--- config.mk ---
export PLATFORM = ihp-sg13g2
export DESIGN_NAME = alu_arbiter
export DESIGN_NICKNAME = d
export VERILOG_FILES = /design/src/rtl/alu_arbiter.sv
export SDC_FILE = /design/constraint.sdc
export NUM_CORES = 1
export LEC_CHECK = 0
export BUFFER_PORTS_ARGS = -buffer_cell sg13g2_buf_4
export CAP_MARGIN = 5
export CORE_MARGIN = 30
export CORE_UTILIZATION = 45
export DETAILED_ROUTE_END_ITERATION = 12
export PLACE_DENSITY = 0.8
export SYNTH_ARGS = -nofsm -noshare
export SYNTH_HDL_FRONTEND = slang
export SYNTH_SLANG_ARGS = --single-unit
--- constraint.sdc ---
create_clock -name clk -period 2.1 [get_ports clk]
set_input_delay 0.42 -clock clk [delete_from_list [all_inputs] [get_ports clk]]
set_output_delay 0.42 -clock clk [all_outputs]
set_load 0.03 [all_outputs]
--- src/rtl/alu_arbiter.sv ---
// Round-robin sequencer that lets two masters share one multi-cycle ALU without bus contention.
// Optional feature: define ALU_ARB_STATS_EN to add saturating per-master completion counters cnt0/cnt1.
module alu_arbiter #(
   parameter int ALU_LAT = 4,
   parameter int DW      = 16
) (
   input  logic          clk,
   input  logic          rst,
`ifdef ALU_ARB_STATS_EN
   output logic [15:0]   cnt0,
   output logic [15:0]   cnt1,
`endif
   input  logic          req0,
   input  logic [3:0]    op0,
   input  logic [DW-1:0] a0,
   input  logic [DW-1:0] b0,
   output logic          gnt0,
   output logic          done0,
   input  logic          req1,
   input  logic [3:0]    op1,
   input  logic [DW-1:0] a1,
   input  logic [DW-1:0] b1,
   output logic          gnt1,
   output logic          done1,
   output logic [DW-1:0] result,
   output logic          result_z,
   output logic          err,
   output logic          alu_enable,
   output logic [3:0]    alu_op,
   output logic [DW-1:0] alu_a,
   output logic [DW-1:0] alu_b,
   input  logic [DW-1:0] alu_c
);

   typedef enum logic [1:0] {IDLE, ISSUE, WAIT, DONE} state_e;

   localparam logic [3:0] WAIT_INIT = 4'(ALU_LAT - 1);

   state_e        state_q;
   logic          rr_q;
   logic          owner_q;
   logic [3:0]    op_q;
   logic [DW-1:0] a_q;
   logic [DW-1:0] b_q;
   logic [3:0]    waitCnt_q;
   logic          gnt0_q;
   logic          gnt1_q;
   logic          done0_q;
   logic          done1_q;
   logic          err_q;
   logic          aluEn_q;
   logic [DW-1:0] result_q;
   logic          resultZ_q;

   logic          winner_d;
   logic [3:0]    op_d;
   logic [DW-1:0] a_d;
   logic [DW-1:0] b_d;

   function automatic logic isLegal(input logic [3:0] op);
      return (op >= 4'd1) && (op <= 4'd11);
   endfunction

   // A lone requester always wins; rr_q only breaks ties.
   always_comb begin
      winner_d = (req0 && req1) ? rr_q : req1;
      op_d     = winner_d ? op1 : op0;
      a_d      = winner_d ? a1  : a0;
      b_d      = winner_d ? b1  : b0;
   end

   always_ff @(posedge clk or posedge rst) begin
      if (rst) begin
         state_q   <= IDLE;
         rr_q      <= 1'b0;
         owner_q   <= 1'b0;
         op_q      <= '0;
         a_q       <= '0;
         b_q       <= '0;
         waitCnt_q <= '0;
         gnt0_q    <= 1'b0;
         gnt1_q    <= 1'b0;
         done0_q   <= 1'b0;
         done1_q   <= 1'b0;
         err_q     <= 1'b0;
         aluEn_q   <= 1'b0;
         result_q  <= '0;
         resultZ_q <= 1'b0;
      end else begin
         gnt0_q  <= 1'b0;
         gnt1_q  <= 1'b0;
         done0_q <= 1'b0;
         done1_q <= 1'b0;
         aluEn_q <= 1'b0;
         case (state_q)
            IDLE: begin
               if (req0 || req1) begin
                  owner_q <= winner_d;
                  op_q    <= op_d;
                  a_q     <= a_d;
                  b_q     <= b_d;
                  gnt0_q  <= ~winner_d;
                  gnt1_q  <= winner_d;
                  aluEn_q <= isLegal(op_d);
                  state_q <= ISSUE;
               end
            end
            ISSUE: begin
               if (isLegal(op_q)) begin
                  waitCnt_q <= WAIT_INIT;
                  state_q   <= WAIT;
               end else begin
                  // Illegal opcodes never touch the ALU and complete with a zero result.
                  err_q     <= 1'b1;
                  result_q  <= '0;
                  resultZ_q <= 1'b1;
                  done0_q   <= ~owner_q;
                  done1_q   <= owner_q;
                  state_q   <= DONE;
               end
            end
            WAIT: begin
               if (waitCnt_q == 4'd0) begin
                  result_q  <= alu_c;
                  resultZ_q <= (alu_c == '0);
                  done0_q   <= ~owner_q;
                  done1_q   <= owner_q;
                  state_q   <= DONE;
               end else begin
                  waitCnt_q <= waitCnt_q - 4'd1;
               end
            end
            DONE: begin
               rr_q    <= ~owner_q;
               err_q   <= 1'b0;
               state_q <= IDLE;
            end
            default: state_q <= IDLE;
         endcase
      end
   end

`ifdef ALU_ARB_STATS_EN
   logic [15:0] cnt0_q;
   logic [15:0] cnt1_q;

   // Counts every completion, legal or not, and sticks at all-ones.
   always_ff @(posedge clk or posedge rst) begin
      if (rst) begin
         cnt0_q <= '0;
         cnt1_q <= '0;
      end else if (state_q == DONE) begin
         if (!owner_q && (cnt0_q != 16'hFFFF)) cnt0_q <= cnt0_q + 16'd1;
         if (owner_q && (cnt1_q != 16'hFFFF))  cnt1_q <= cnt1_q + 16'd1;
      end
   end

   assign cnt0 = cnt0_q;
   assign cnt1 = cnt1_q;
`endif

   assign gnt0       = gnt0_q;
   assign gnt1       = gnt1_q;
   assign done0      = done0_q;
   assign done1      = done1_q;
   assign err        = err_q;
   assign alu_enable = aluEn_q;
   assign alu_op     = op_q;
   assign alu_a      = a_q;
   assign alu_b      = b_q;
   assign result     = result_q;
   assign result_z   = resultZ_q;

endmodule

---- Word-level counts from Yosys, hierarchy flattened ----
Cells that the tools add are included.
storage, ports and cells
  flip-flop bits (word level) ............. 67
  bits of input ports ..................... 92
  output and inout bits ................... 59
  word-level logic and storage cells ...... 74
cells by class
  $add $sub $neg .......................... 1
  $lt $le $gt $ge ......................... 4
  equal/unequal tests ..................... 8
  multiplexer cells ....................... 30
  bitwise gates (word level) .............. 2
  reductions and logical operators ........ 14
operators by type and width
  kind                                                    count
  2-to-1 mux 16 bit                                       4
  one-hot mux 16 bit (2 select lines)                     1
  logical NOT 16 bit                                      1
  2-to-1 mux 1 bit                                        14
  2-to-1 mux 4 bit                                        3
  != test 2 bit (second input constant)                   5
  >= comparator 4 x 1 -> 1 bit (second input constant)    2
  less-or-equal comparator 4 bit (second input constant)  2
  one-hot mux 1 bit (2 select lines)                      4
  one-hot mux 2 bit (4 select lines)                      1
  one-hot mux 4 bit (2 select lines)                      1
  AND reduction 2 bit                                     3
  AND reduction 3 bit                                     2
  equality test 2 bit (second input constant)             2
  logical NOT 4 bit                                       1
  2-to-1 mux 2 bit                                        2
  nonzero test 2 bit                                      2
  subtractor 4 x 1 -> 4 bit (second input constant)       1
  logical AND 1 bit                                       3
  equality test 2 x 1 -> 1 bit (second input constant)    1
  logical NOT 2 bit                                       1
  inverter 1 bit                                          2
  logical OR 1 bit                                        1

---- Longest topological paths before layout ----
Gate-level depths: netlist of the first run.
  word-level depth ........................ 7
  depth in mapped cells ................... 7

---- Worst setup path after synthesis of the first run ----
OpenSTA, ideal clock, no wires.
  path kind ............................... input-to-reg
  start ................................... input port req0
  end ..................................... register a_q[10], in the netlist alu_a[10]
  setup time .............................. 122 ps
  data arrival time ....................... 1133 ps
  required time ........................... 1978 ps
  setup slack ............................. 844 ps
  cell stages on the path ................. 6
  path buffers ............................ 2
  cell sequence ........................... inv_1 o21ai_1 buf_2 buf_2 mux2_1 mux2_1
between the ends
  longest elaborated chain between the ends .. 3
RTL lines
  what                    RTL line  text
  start: declaration      13        input logic req0,
  logical AND 1 bit       66        winner_d = (req0 && req1) ? rr_q : req1;
  2-to-1 mux 1 bit        66
  2-to-1 mux 16 bit       68        a_d = winner_d ? a1 : a0;
  end signal: assignment  78        a_q <= '0;
  end signal: assignment  100       a_q <= a_d;
  end: declaration        43        logic [DW-1:0] a_q;
Parallel ways exist; a longest one is shown, timed or not.
A chain may end at the register's enable or synchronous reset.

---- Worst setup path after layout of the first run ----
  start ................................... register state_q[1]
  end ..................................... register b_q[8], in the netlist alu_b[8]
between the ends
  longest elaborated chain between the ends .. 2
RTL lines
  what                           RTL line  text
  start: declaration             39        state_e state_q;
  start signal: assignment       74        state_q <= IDLE;
  start signal: assignment       105       state_q <= ISSUE;
  start signal: assignment       111       state_q <= WAIT;
  logical NOT 2 bit              95        case (state_q)
  AND reduction 2 bit (no line)  --
  end signal: assignment         79        b_q <= '0;
  end signal: assignment         101       b_q <= b_d;
  end: declaration               44        logic [DW-1:0] b_q;
No other way between the ends.

==> results of run 1 <==
[cell type report]
| type | instances | area share, % |
|---|---|---|
| sequential | 67 | 39.3 |
| timing repair buffer | 180 | 29.0 |
| multi-input combinational | 184 | 24.6 |
| clock buffer | 17 | 4.70 |
| inverter | 22 | 1.44 |
| clock inverter | 13 | 0.848 |
[where the power goes]
group	internal, mW	switching [mW]
combinational	1.02	1.10
clock	0.591	0.352
sequential	2.52	0.228
[cell families (layout without fill, tap and decap cells)]
group	after synthesis	count (layout)	share of synthesized area [%]
compound gates	34	34	5.86
flops	67	67	58.5
simple gates	104	104	15.9
mux	46	46	14.9
buf+inv	36	232	4.79
[registers in the layout, summed over array words and instances (netlist names)]
| signal | cells |
|---|---|
| waitCnt_q | 4 |
| gnt0 | 1 |
| done1 | 1 |
| gnt1 | 1 |
| err | 1 |
| state_q | 2 |
| alu_a | 16 |
| result | 16 |
| rr_q | 1 |
| alu_op | 4 |
| done0 | 1 |
| alu_enable | 1 |
| alu_b | 16 |
| result_z | 1 |
| owner_q | 1 |
[how the worst min path moves through the flow]
stage                     startpoint         to  slack (ns)
final                       alu_c[1]  result[1]        0.25
after global routing        alu_c[1]  result[1]        0.22
after CTS                   alu_c[1]  result[1]        0.24
after detailed placement         err        err        0.28
after global placement           err        err        0.28
after floorplan              owner_q      done0        0.25
[through the flow]
stage	power (mW)	hold slack [ns]	setup slack, ns	cell area, um2	std cells
after floorplan	3.93	0.251	0.301	5610	287
after global placement	4.85	0.278	0.574	7880	453
after detailed placement	4.91	0.280	0.533	7880	453
after CTS	5.86	0.237	0.740	8340	483
after global routing	6.07	0.222	0.631	8340	483
final	5.81	0.251	0.748	8340	483
[cells in the final DEF (no fill, tap or decap), types with 3 or more instances in the layout]
cell type / Yosys / routed
sg13g2_nor4_1: 8 / 8
sg13g2_nand2b_1: 3 / 3
sg13g2_buf_2: 8 / 7
sg13g2_nor2b_1: 3 / 3
sg13g2_o21ai_1: 22 / 22
sg13g2_and2_1: 3 / 3
sg13g2_buf_4: 0 / 151
sg13g2_buf_1: 4 / 22
sg13g2_a21o_1: 5 / 5
sg13g2_inv_1: 22 / 35
sg13g2_mux2_1: 46 / 46
sg13g2_nand3_1: 28 / 28
sg13g2_a21oi_1: 6 / 6
sg13g2_buf_8: 2 / 17
sg13g2_dfrbpq_1: 67 / 67
sg13g2_nand2_1: 48 / 48
[critical path: cells and delay by family (launching register included)]
| kind | cells | cell delay, ns |
|---|---|---|
| and+or+nand+nor | 3 | 0.37 |
| AOI/OAI and AO/OA | 1 | 0.34 |
| buffers and inverters | 2 | 0.30 |
| DFF | 1 | 0.22 |
[routing by layer]
layer   vias up  track usage [%]  routed length [um]
Metal5        -                0                   0
Metal1     1415                -                   -
Metal4        0                0                  76
Metal2     1224             19.4                9280
Metal3       25             10.2                5930
==> flow_results.org, run 1 <==
** Setup path
- The most critical setup path has its startpoint at state_q[1].
- For the worst setup path, the data required time is 2.30 ns.
- In this run the worst setup path terminates at alu_b[8].
- The setup path with the least slack is of type flop to flop.
- Most Frequent Cell on Critical Path :: sg13g2_nand3_1
- Chain of cells forming the critical path :: or2_1 > a21oi_1 > buf_8 > buf_2 > nand3_1 > nand3_1
- Endpoint of the lowest-slack register-to-register path :: alu_b[8]
- The number of cells on the worst reg-to-reg path is 6.
- The worst register-to-register path has a setup slack of 0.75 ns.
- Delay contributed by the slowest stage of the critical path :: 0.34 ns
- Data arrival time at the worst-slack endpoint :: 1.55 ns
- Crit end category :: flop
- Critical Path Start Type :: flop
- Critical Path Fanout Max :: 8
- In this run the critical register-to-register path is launched from state_q[1].
- For this design, the slowest cell found on the critical path is sg13g2_a21oi_1.

** Floorplanning
- The die is 172 um tall.
- Pin placement for this block handled 151 I/O pins.
- Floorplan die area :: 29500 um2
- Number of placement rows :: 29
- Std-Cell Core Area :: 12200 um2
- Well tap count :: 0
- The initial utilization of the core area, before any placement, comes to 45.9%.
- Die W :: 172 um

** Placed design
- Routability-driven placement finished with a final weighted congestion of 0.579.
- Final HPWL DP :: 13200 um
- Port-buffer cells :: 150

** Final layout
- Cells fill 68.4% of the core in the end.
- The filler cells instantiated in the layout total 551.
- Antenna diodes :: 0
- Fraction of layout instances using a drive strength above 1 :: 36.9%
- The sequential cells in the finished layout cover a total of 3280 um2.
- Multi-input logic area :: 2060 um2
- The net count of the finished layout is 564.
- The area growth from synthesis to layout is 48.8%.

** Detailed routing
- Total routed wirelength :: 15300 um
- The first detailed-routing pass ran for 4 iterations.
- DRC violation total after the first TritonRoute iteration :: 133
- The detail route stage leaves a number of antenna-violating nets equal to 0.
- Final routed DRC violation total :: 0
- Via total after detailed routing :: 2664
- Using the TritonRoute via totals, the vias-per-cell ratio works out to 5.52.
- Dividing the detail-routed wire length by the instance count gives 31.7 um.

** Logic synthesis
- Cell count after synthesis :: 287
- Top FF cell, synth :: sg13g2_dfrbpq_1
- Area share of the largest cell type after synthesis :: 58.5%
- For this run, the number of Yosys warnings is 1.
- In this run the cell area of the synthesized design comes to 5610 um2.
- The most common cell in the synthesized netlist is sg13g2_dfrbpq_1.
- After synthesis, the cell types taking the most area are sg13g2_dfrbpq_1 (59%), sg13g2_mux2_1 (15%), sg13g2_nand2_1 (6.2%).
- Synth Area per Inst :: 19.5 um2
- Synthesis produced a netlist with a net count of 379.
- Register bit total from synthesis :: 67
- Most frequent cells after synthesis :: sg13g2_dfrbpq_1 (67), sg13g2_nand2_1 (48), sg13g2_mux2_1 (46)
- Leading area contributor after synthesis :: sg13g2_dfrbpq_1
- Part of the Yosys area used for sequential elements :: 58.5%
- Synthesis instantiated 23 different standard cells from the library.

** Clock network
- Gates resized during post-CTS repair numbered 0.
- In this run the number of H-tree levels came out at 4.
- For the worst-skew pair, the clock arrives at the later sink with an insertion delay of 0.33 ns.
- Max Buffers Root-to-Sink :: 2
- TritonCTS built the clock tree.
- The number of hold buffers added after CTS was 0.
- Clock tree root driver cell :: sg13g2_buf_4
- Clock-pin slew was measured on the worst setup and hold paths at 0.03 ns.
- Setup Buffers After CTS :: 0
- Sink count of the clock tree :: 67
- Clock tree synthesis inserted a total of 17 buffers.

** STA
- Based on the critical path, the design can be clocked at up to 740 MHz.
- Setup TNS :: 0 ns
- Setup repair after global routing missed its margin :: no
- Final hold vios :: 0
- The final number of max-transition violations was 0.
- Number of max-fanout violations in the final report :: 1
- Final critical-path share of the clock period :: 64.4%
- Relative slew slack :: 83.4%
- Clock skew on the completed layout was measured at 0.00370 ns.
- Count of endpoints failing setup in the final report :: 0
- Measured slew at the worst slew-check pin :: 0.417 ns
- The smallest clock period supported by the final layout is computed as 1.35 ns.

** Global route
- The first global-routing pass estimated 22200 um of wire.
- Antenna violations before repair :: 0
- The via count of the first global-routing pass was 2926.
- Remaining global-route overflow :: 0
- Largest net degree at the start of global routing :: 17
- Global routing used 7.13% of the available tracks across all layers.

** Run status
- Outcome :: finished, violations left
- The final reports fail on fanout limit.

** Job
- Maximum capacitance violations :: 0

** Hold path
- Counting instances, the worst hold path has a depth of 3.
- The min-delay analysis places its worst path in the category input port to flop.

** Power and ir drop
- Summed over all cells, the static leakage comes to 319 nW.
- Worst VDD drop :: 0.00991 V
- For this design the ratio of total power to cell area is 696 nW/um2.
Note: power is estimated with default switching activity, not from simulation.
==> inputs of run 2 (changes only) <==
Settings changed: CORE_UTILIZATION 45 to 44, PLACE_DENSITY 0.8 to 0.81.
Clock period 2.1 ns to 1.2 ns, I/O delays scaled along.
==> flow_results.org, run 2 (same netlist as run 1, synthesis figures left out) <==
** Clock network
- Clock latency on the worst-skew pair :: 0.32 ns
- In this run, post-CTS hold repair placed 0 buffers.
- The cell sitting at the root of the clock tree is a sg13g2_buf_4.
- In this run the deepest clock path goes through 2 buffers.
- TritonCTS clock tree :: built
- In this run, CTS created clock tree buffers numbering 17.
- The clock net in this run drives a total of 67 sinks.
- The H-tree generated during clock tree synthesis spans 4 levels.
- Clock-pin slew on the worst setup and hold paths :: 0.03 ns

** Final layout
- In the layout the commonest cells are sg13g2_buf_4 (152), sg13g2_dfrbpq_1 (67), sg13g2_nand2_1 (48), sg13g2_mux2_1 (46), sg13g2_inv_1 (34).
- Filler Cells Inserted :: 569
- At the end of the flow, the number of nets in the layout was 572.
- Fraction of layout instances using a drive strength above 1 :: 38.5%
- Layout overhead on the synthesized area :: 51.9%
- Antenna diodes :: 0
- Most frequent standard cell in the layout excluding fill and tap cells :: sg13g2_buf_4
- Once layout is complete, the utilization of the core stands at 69.2%.

** Hold path
- Counting instances, the worst hold path has a depth of 3.
- WHS Endpoint :: result[1]
- Source of the worst hold timing path :: alu_c[1]
- Path type of the worst min-delay path :: input port to flop

** Power and ir drop
- Of the total power, combinational logic draws 37.2%.
- Of the total power, the share spent switching nets is 28.5%.
- The design draws 10.3 mW.
- Power spread over the standard cell area amounts to 1210 nW/um2.
- Leakage power of the design :: 315 nW
- Across the VDD grid, the largest voltage drop is 0.0105 V.
- Switch Pwr :: 2.93 mW
- Internal power :: 7.35 mW
- The clock network is responsible for 16.2% of the overall power.
- Flop pwr share :: 46.6%

** Detailed routing
- Summed over all layers, the routed wires come to 15100 um.
- After detailed routing, the average wire length per cell comes to 30.8 um.
- Summing over every cut layer, the via total after detailed routing is 2685.
- Detailed routing placed a total of 5810 um of wire on Metal3.
- Routed length on Metal2 :: 9140 um
- Metal4 wire len :: 176 um
- The highest layer touched by signal routing is Metal4.
- In this run the remaining antenna-violating nets after routing total 0.
- In the routed layout, each cell is associated on average with a via count of 5.47.
- For this run, the detailed router's first-pass iteration total came to 4.
- DRC violation total after the first TritonRoute iteration :: 110
- After detailed routing, the number of remaining DRC violations is 0.

** Global route
- Largest net degree at the start of global routing :: 17
- Global routing used 6.87% of the available tracks.
- Remaining global-route overflow :: 0
- Global-route wire length before repair :: 22600 um
- Antenna violations before repair :: 0
- Vias in the first global route :: 2938

** Job
- Maximum capacitance violations :: 0

** Floorplanning
- Initial standard-cell utilization of the core :: 45.5%
- In this run the count of I/O pins placed on the die edge is 151.
- The flow inserted 0 tap cells.
- Number of placement rows :: 29
- Vert. Die Dim :: 173 um
- The region available for standard cell placement spans 12300 um2.
- The die is 173 um wide.
- Floorplan die area :: 29900 um2

** STA
- The worst path needs 1.09 ns of the cycle, external delays included.
- The number of max-fanout violations in the final report is 1.
- On the final layout, the worst clock skew is 0.00364 ns.
- Peak clock frequency supported by timing :: 916 MHz
- Measured slew at the worst slew-check pin :: 0.243 ns
- Measured against its own limit, the worst slew margin works out to 90.3%.
- The worst path meets setup with 0.108 ns of slack.
- Final hold vios :: 0
- Max-slew violation count :: 0
- Setup total negative slack on the finished layout was measured at 0 ns.
- Setup violations remaining at the end of the flow were counted as 0.
- Setup repair after global routing left no endpoint under its margin.
- Final critical-path share of the clock period :: 91.0%

** Setup path
- Critical Path Start Type :: flop
- The worst setup path is captured at a flop.
- CP required :: 1.40 ns
- Reg-to-reg setup timing slack :: 0.11 ns
- Walking the worst path, the cells encountered are or2_1 > a21oi_1 > buf_2 > buf_1 > nand3_1 > nand3_1.
- In this run the critical register-to-register path is captured at alu_b[13].
- Critical Path Fanout Max :: 7
- The worst register-to-register path begins at state_q[1].
- Cell at the slowest stage of the critical path :: sg13g2_dfrbpq_1
- At the worst endpoint, the arrival time is 1.29 ns.
- Count of cells along the worst register-to-register path :: 6
- The worst setup path is of the flop to flop kind.
- Delay contributed by the slowest stage of the critical path :: 0.22 ns
- Most Frequent Cell on Critical Path :: sg13g2_nand3_1
- Origin of the worst setup path :: state_q[1]

** Placed design
- After legalization and detailed placement, the total HPWL measured 13100 um.
- At the end of routability-driven placement, the weighted congestion stood at 0.571.
- Port-buffer cells :: 150
- Pre-CTS setup slack :: 0.0307 ns

** Run status
- The flow ran to the end, but the final reports show violations.
- Failing checks :: fanout limit
## run 2: worst max-delay path by stage
stage / endpoint / slack (ns) / depth (start not counted)
finish: alu_b[13] / 0.11 / 6
global route: done0 / 0.02 / 5
CTS: done0 / 0.07 / 5
detailed placement: alu_b[3] / 0.03 / 7
global placement: alu_a[8] / 0.03 / 7
floorplan: alu_a[10] / 0.12 / 6
## run 2: what timing repair did
item	CTS	global route
setup buffers	0	0
setup endpoints to repair	0	4
resized for setup	0	1
## run 2: cell type report
cell class	instances	area (um2)	share of cell area (%)
Clock buffer	17	392	4.60
Sequential cell	67	3280	38.5
Timing Repair Buffer	188	2590	30.4
Multi-Input combinational cell	184	2060	24.2
Inverter	22	122	1.43
Clock inverter	13	70.8	0.831
## run 2: power by group through the flow
stage / clock network, mW / logic (mW) / registers (mW)
after floorplan: 0 / 1.34 / 5.53
after global placement: 0 / 3.83 / 4.81
after detailed placement: 0 / 3.88 / 4.83
after CTS: 1.69 / 3.88 / 4.81
after global routing: 1.78 / 4.11 / 4.89
final: 1.66 / 3.82 / 4.79
## run 2: critical path, delay by kind of cell (launching register included)
family,cells,cell delay [ns]
buf+inv,2,0.30
simple gates,3,0.31
flops,1,0.22
compound gates,1,0.14
## run 2: per-stage QoR
| step | instances | cell area, um2 | hold WS, ns |
|---|---|---|---|
| 3_5_place_dp | 461 | 8050 | 0.281 |
| 6_report | 491 | 8510 | 0.0818 |
| 2_1_floorplan | 287 | 5610 | 0.251 |
| 4_1_cts | 491 | 8510 | 0.0684 |
| 3_3_place_gp | 460 | 8040 | 0.268 |
| 5_1_grt | 491 | 8510 | 0.0587 |
## run 2: metal layers
layer | vias to the layer above | GRT usage [%]
Metal1 | 1430 | -
Metal2 | 1223 | 19.2
Metal3 | 32 | 9.38
Metal4 | 0 | 0
Metal5 | - | 0
==> inputs of run 3 (changes only) <==
Settings changed: ABC_AREA set to 1, CORE_UTILIZATION 44 to 45, CTS_CLUSTER_DIAMETER set to 100, PLACE_DENSITY 0.81 to 0.82.
==> flow_results.org, run 3 <==
** Final layout
- At the end of the flow, the number of nets in the layout was 687.
- Relative to the synthesized area, the layout overhead comes to 49.1%.
- The post-route netlist has 31.4% of its cells at a drive strength greater than 1.
- The library cells used most frequently in the layout, excluding fill and tap cells, are sg13g2_buf_4 (154), sg13g2_nand2_1 (127), sg13g2_dfrbpq_1 (67), sg13g2_inv_1 (44), sg13g2_nand3_1 (39).
- Antenna diodes :: 0
- Most frequent standard cell in the layout excluding fill and tap cells :: sg13g2_buf_4

** Logic synthesis
- Top FF cell, synth :: sg13g2_dfrbpq_1
- Summed over its instances, the top area cell type makes up 55.4% of the synthesized netlist area.
- For this run, the number of Yosys warnings is 1.
- Cell types with the largest area share after synthesis :: sg13g2_dfrbpq_1 (55%), sg13g2_nand2_1 (16%), sg13g2_nand3_1 (6.0%)
- Part of the Yosys area used for sequential elements :: 55.4%
- Synth Area per Inst :: 15.1 um2
- Netlist Area Pre-Place :: 5930 um2
- Register bit total from synthesis :: 67
- Number of library cell types mapped by synthesis :: 20
- Leading area contributor after synthesis :: sg13g2_dfrbpq_1
- The commonest cells after synthesis are sg13g2_nand2_1 (128), sg13g2_dfrbpq_1 (67), sg13g2_nand3_1 (39).
- By instance count, the leading cell after synthesis is sg13g2_nand2_1.
- The number of nets handed over by synthesis was 485.
- Cell count after synthesis :: 393

** Power and ir drop
- Fraction of power spent switching nets :: 31.3%
- Power per unit of standard cell area :: 1170 nW/um2
- Per report_power, the sequential group accounts for 46.7% of the total.
- Summed over all cells, the static leakage comes to 334 nW.
- Switch Pwr :: 3.23 mW
- VDD sags by at most 0.0273 V.
- Comb pwr share :: 37.1%
- Clock network power share :: 16.3%
- Cell internal power was estimated by the tool at 7.08 mW.

** Detailed routing
- Dividing the detail-routed wire length by the instance count gives 27.6 um.
- Using the TritonRoute via totals, the vias-per-cell ratio works out to 5.49.
- Count of TritonRoute iterations in the first routing pass :: 4
- The highest layer touched by signal routing is Metal4.
- Routed length on Metal2 :: 10100 um
- Summed over all layers, the routed wires come to 16700 um.
- After detailed routing, the number of remaining DRC violations is 0.
- In this run the remaining antenna-violating nets after routing total 0.
- Detailed routing inserted a total of 3329 vias.
- After the first detailed-routing iteration, the DRC count stood at 209.
- Wire length on Metal3 :: 6000 um
- Metal4 wire len :: 586 um

** Global route
- Vias in the first global route :: 3422
- Entering global routing, the biggest net connects 17 pins.
- Across every metal layer, demand over resource in global routing totals 7.44%.
- Global-route wire length before repair :: 24800 um
- Antenna violations before repair :: 0
- After global routing the overflow that remains totals 0.

** Placed design
- Before CTS, the worst setup slack after placement is 0.0439 ns.
- The congestion estimate from routability-driven global placement came to 0.556.
- Detailed placement finished with a half-perimeter wire length of 14300 um.
- Buffers placed on the I/O ports in this run total 150.

** STA
- Adding up every negative setup slack in the final design gives 0 ns.
- Count of endpoints failing setup in the final report :: 0
- The number of max-fanout violations in the final report is 1.
- The hold violation total from the final report is 0.
- Across the routed clock network, the largest skew measured is 0.00344 ns.
- Max-slew violation count :: 0
- Setup repair after global routing missed its margin :: no
- Final critical-path share of the clock period :: 91.3%
- Peak clock frequency supported by timing :: 913 MHz
- Min Clock Period, post-route :: 1.10 ns
- After layout, the worst setup slack is 0.104 ns.
- For the pin with the worst max-slew slack, the measured transition is 0.230 ns.
- Relative slew slack :: 90.8%

** Clock network
- TritonCTS built the clock tree.
- CTS H-tree lvls :: 4
- The later pin in the worst-skew pair is clocked with a latency of 0.32 ns.
- Number of buffers created by CTS :: 17
- CTS placed an instance of sg13g2_buf_4 at the clock tree root.
- # hold bufs at CTS :: 0
- Clock-pin slew was measured on the worst setup and hold paths at 0.03 ns.
- Max Buffers Root-to-Sink :: 2
- Sink count of the clock tree :: 67

** Setup path
- In this run the worst path has a maximum fanout of 7.
- STA classifies the critical path endpoint as a flop.
- The worst setup path is launched from a flop.
- Data on the critical path arrives at its endpoint at 1.30 ns.
- The critical path in this run is classified as flop to flop.
- CP required :: 1.41 ns

** Floorplanning
- Once the floorplan was initialized, standard cells occupied 45.8% of the core.
- Std-Cell Core Area :: 13000 um2
- Measured along the x axis, the die boundary spans 175 um.
- The die is 175 um tall.
- During tapcell insertion the tool placed 0 well taps.
- Number of placement rows :: 30
- Number of placed I/O pins :: 151
- Floorplan die area :: 30600 um2

** Hold path
- Path type of the worst min-delay path :: input port to flop

** Job
- Max-cap violations in this run came to 0.

** Run status
- Outcome :: finished, violations left
- Failing checks :: fanout limit
[run 3: final cells by class]
class / count / area, um2
inverters: 32 / 176
flip-flops and latches: 67 / 3280
clock buffers: 17 / 392
fillers: 622 / 4120
clock inverters: 13 / 70.8
repair buffers: 201 / 2640
multi-input cells: 276 / 2280
[run 3: critical path, stage by stage (launching register included)]
cell,delay [ns]
sg13g2_dfrbpq_1,0.23
sg13g2_nor2b_2,0.18
sg13g2_nand3_1,0.15
sg13g2_buf_2,0.15
sg13g2_buf_1,0.14
sg13g2_nand3_1,0.08
sg13g2_nand2_1,0.06
[run 3: what timing repair did]
| item | CTS | global route |
|---|---|---|
| setup buffers | 0 | 3 |
| setup endpoints to repair | 0 | 17 |
| gates resized for setup | 0 | 1 |
[run 3: layer usage]
| layer | vias up | track usage [%] |
|---|---|---|
| Metal1 | 1738 | - |
| Metal2 | 1513 | 21.5 |
| Metal5 | - | 0 |
| Metal4 | 0 | 0.116 |
| Metal3 | 78 | 9.54 |
[run 3: cell families (layout without fill, tap and decap cells)]
| family | Yosys count | count (layout) | share of synthesized area (%) |
|---|---|---|---|
| AOI/OAI and AO/OA | 53 | 53 | 8.77 |
| buffers and inverters | 50 | 263 | 6.24 |
| DFF | 67 | 67 | 55.4 |
| and+or+nand+nor | 223 | 223 | 29.6 |
[run 3: power by group through the flow]
stage / registers, mW / clock network [mW] / logic, mW
floorplan: 5.51 / 0 / 1.30
global placement: 4.81 / 0 / 3.73
detailed placement: 4.84 / 0 / 3.82
CTS: 4.81 / 1.71 / 3.83
global route: 4.87 / 1.80 / 4.14
finish: 4.81 / 1.68 / 3.82
[run 3: path summary, 6_finish.rpt]
check / start / end / slack (ns) / cells after the start
setup / recovery: state_q[1] / result[5] / 0.10 / 6
hold / removal: a1[3] / alu_a[3] / 0.09 / 3
setup reg to reg: state_q[1] / result[5] / 0.10 / 6
hold reg to reg: rr_q / rr_q / 0.30 / 2
max in group asynchronous: rst / alu_a[7] / 0.67 / 4
min in group asynchronous: rst / result[15] / 0.23 / 2
[run 3: stage by stage]
step | hold WS [ns] | cell area, um2 | std cells | power, mW | util (%)
2_1_floorplan | 0.251 | 5930 | 393 | 6.82 | -
3_3_place_gp | 0.282 | 8350 | 573 | 8.53 | 64.5
3_5_place_dp | 0.291 | 8350 | 573 | 8.66 | 64.5
4_1_cts | 0.0667 | 8810 | 603 | 10.4 | 68.0
5_1_grt | 0.0552 | 8840 | 606 | 10.8 | 68.2
6_report | 0.0867 | 8840 | 606 | 10.3 | 68.2
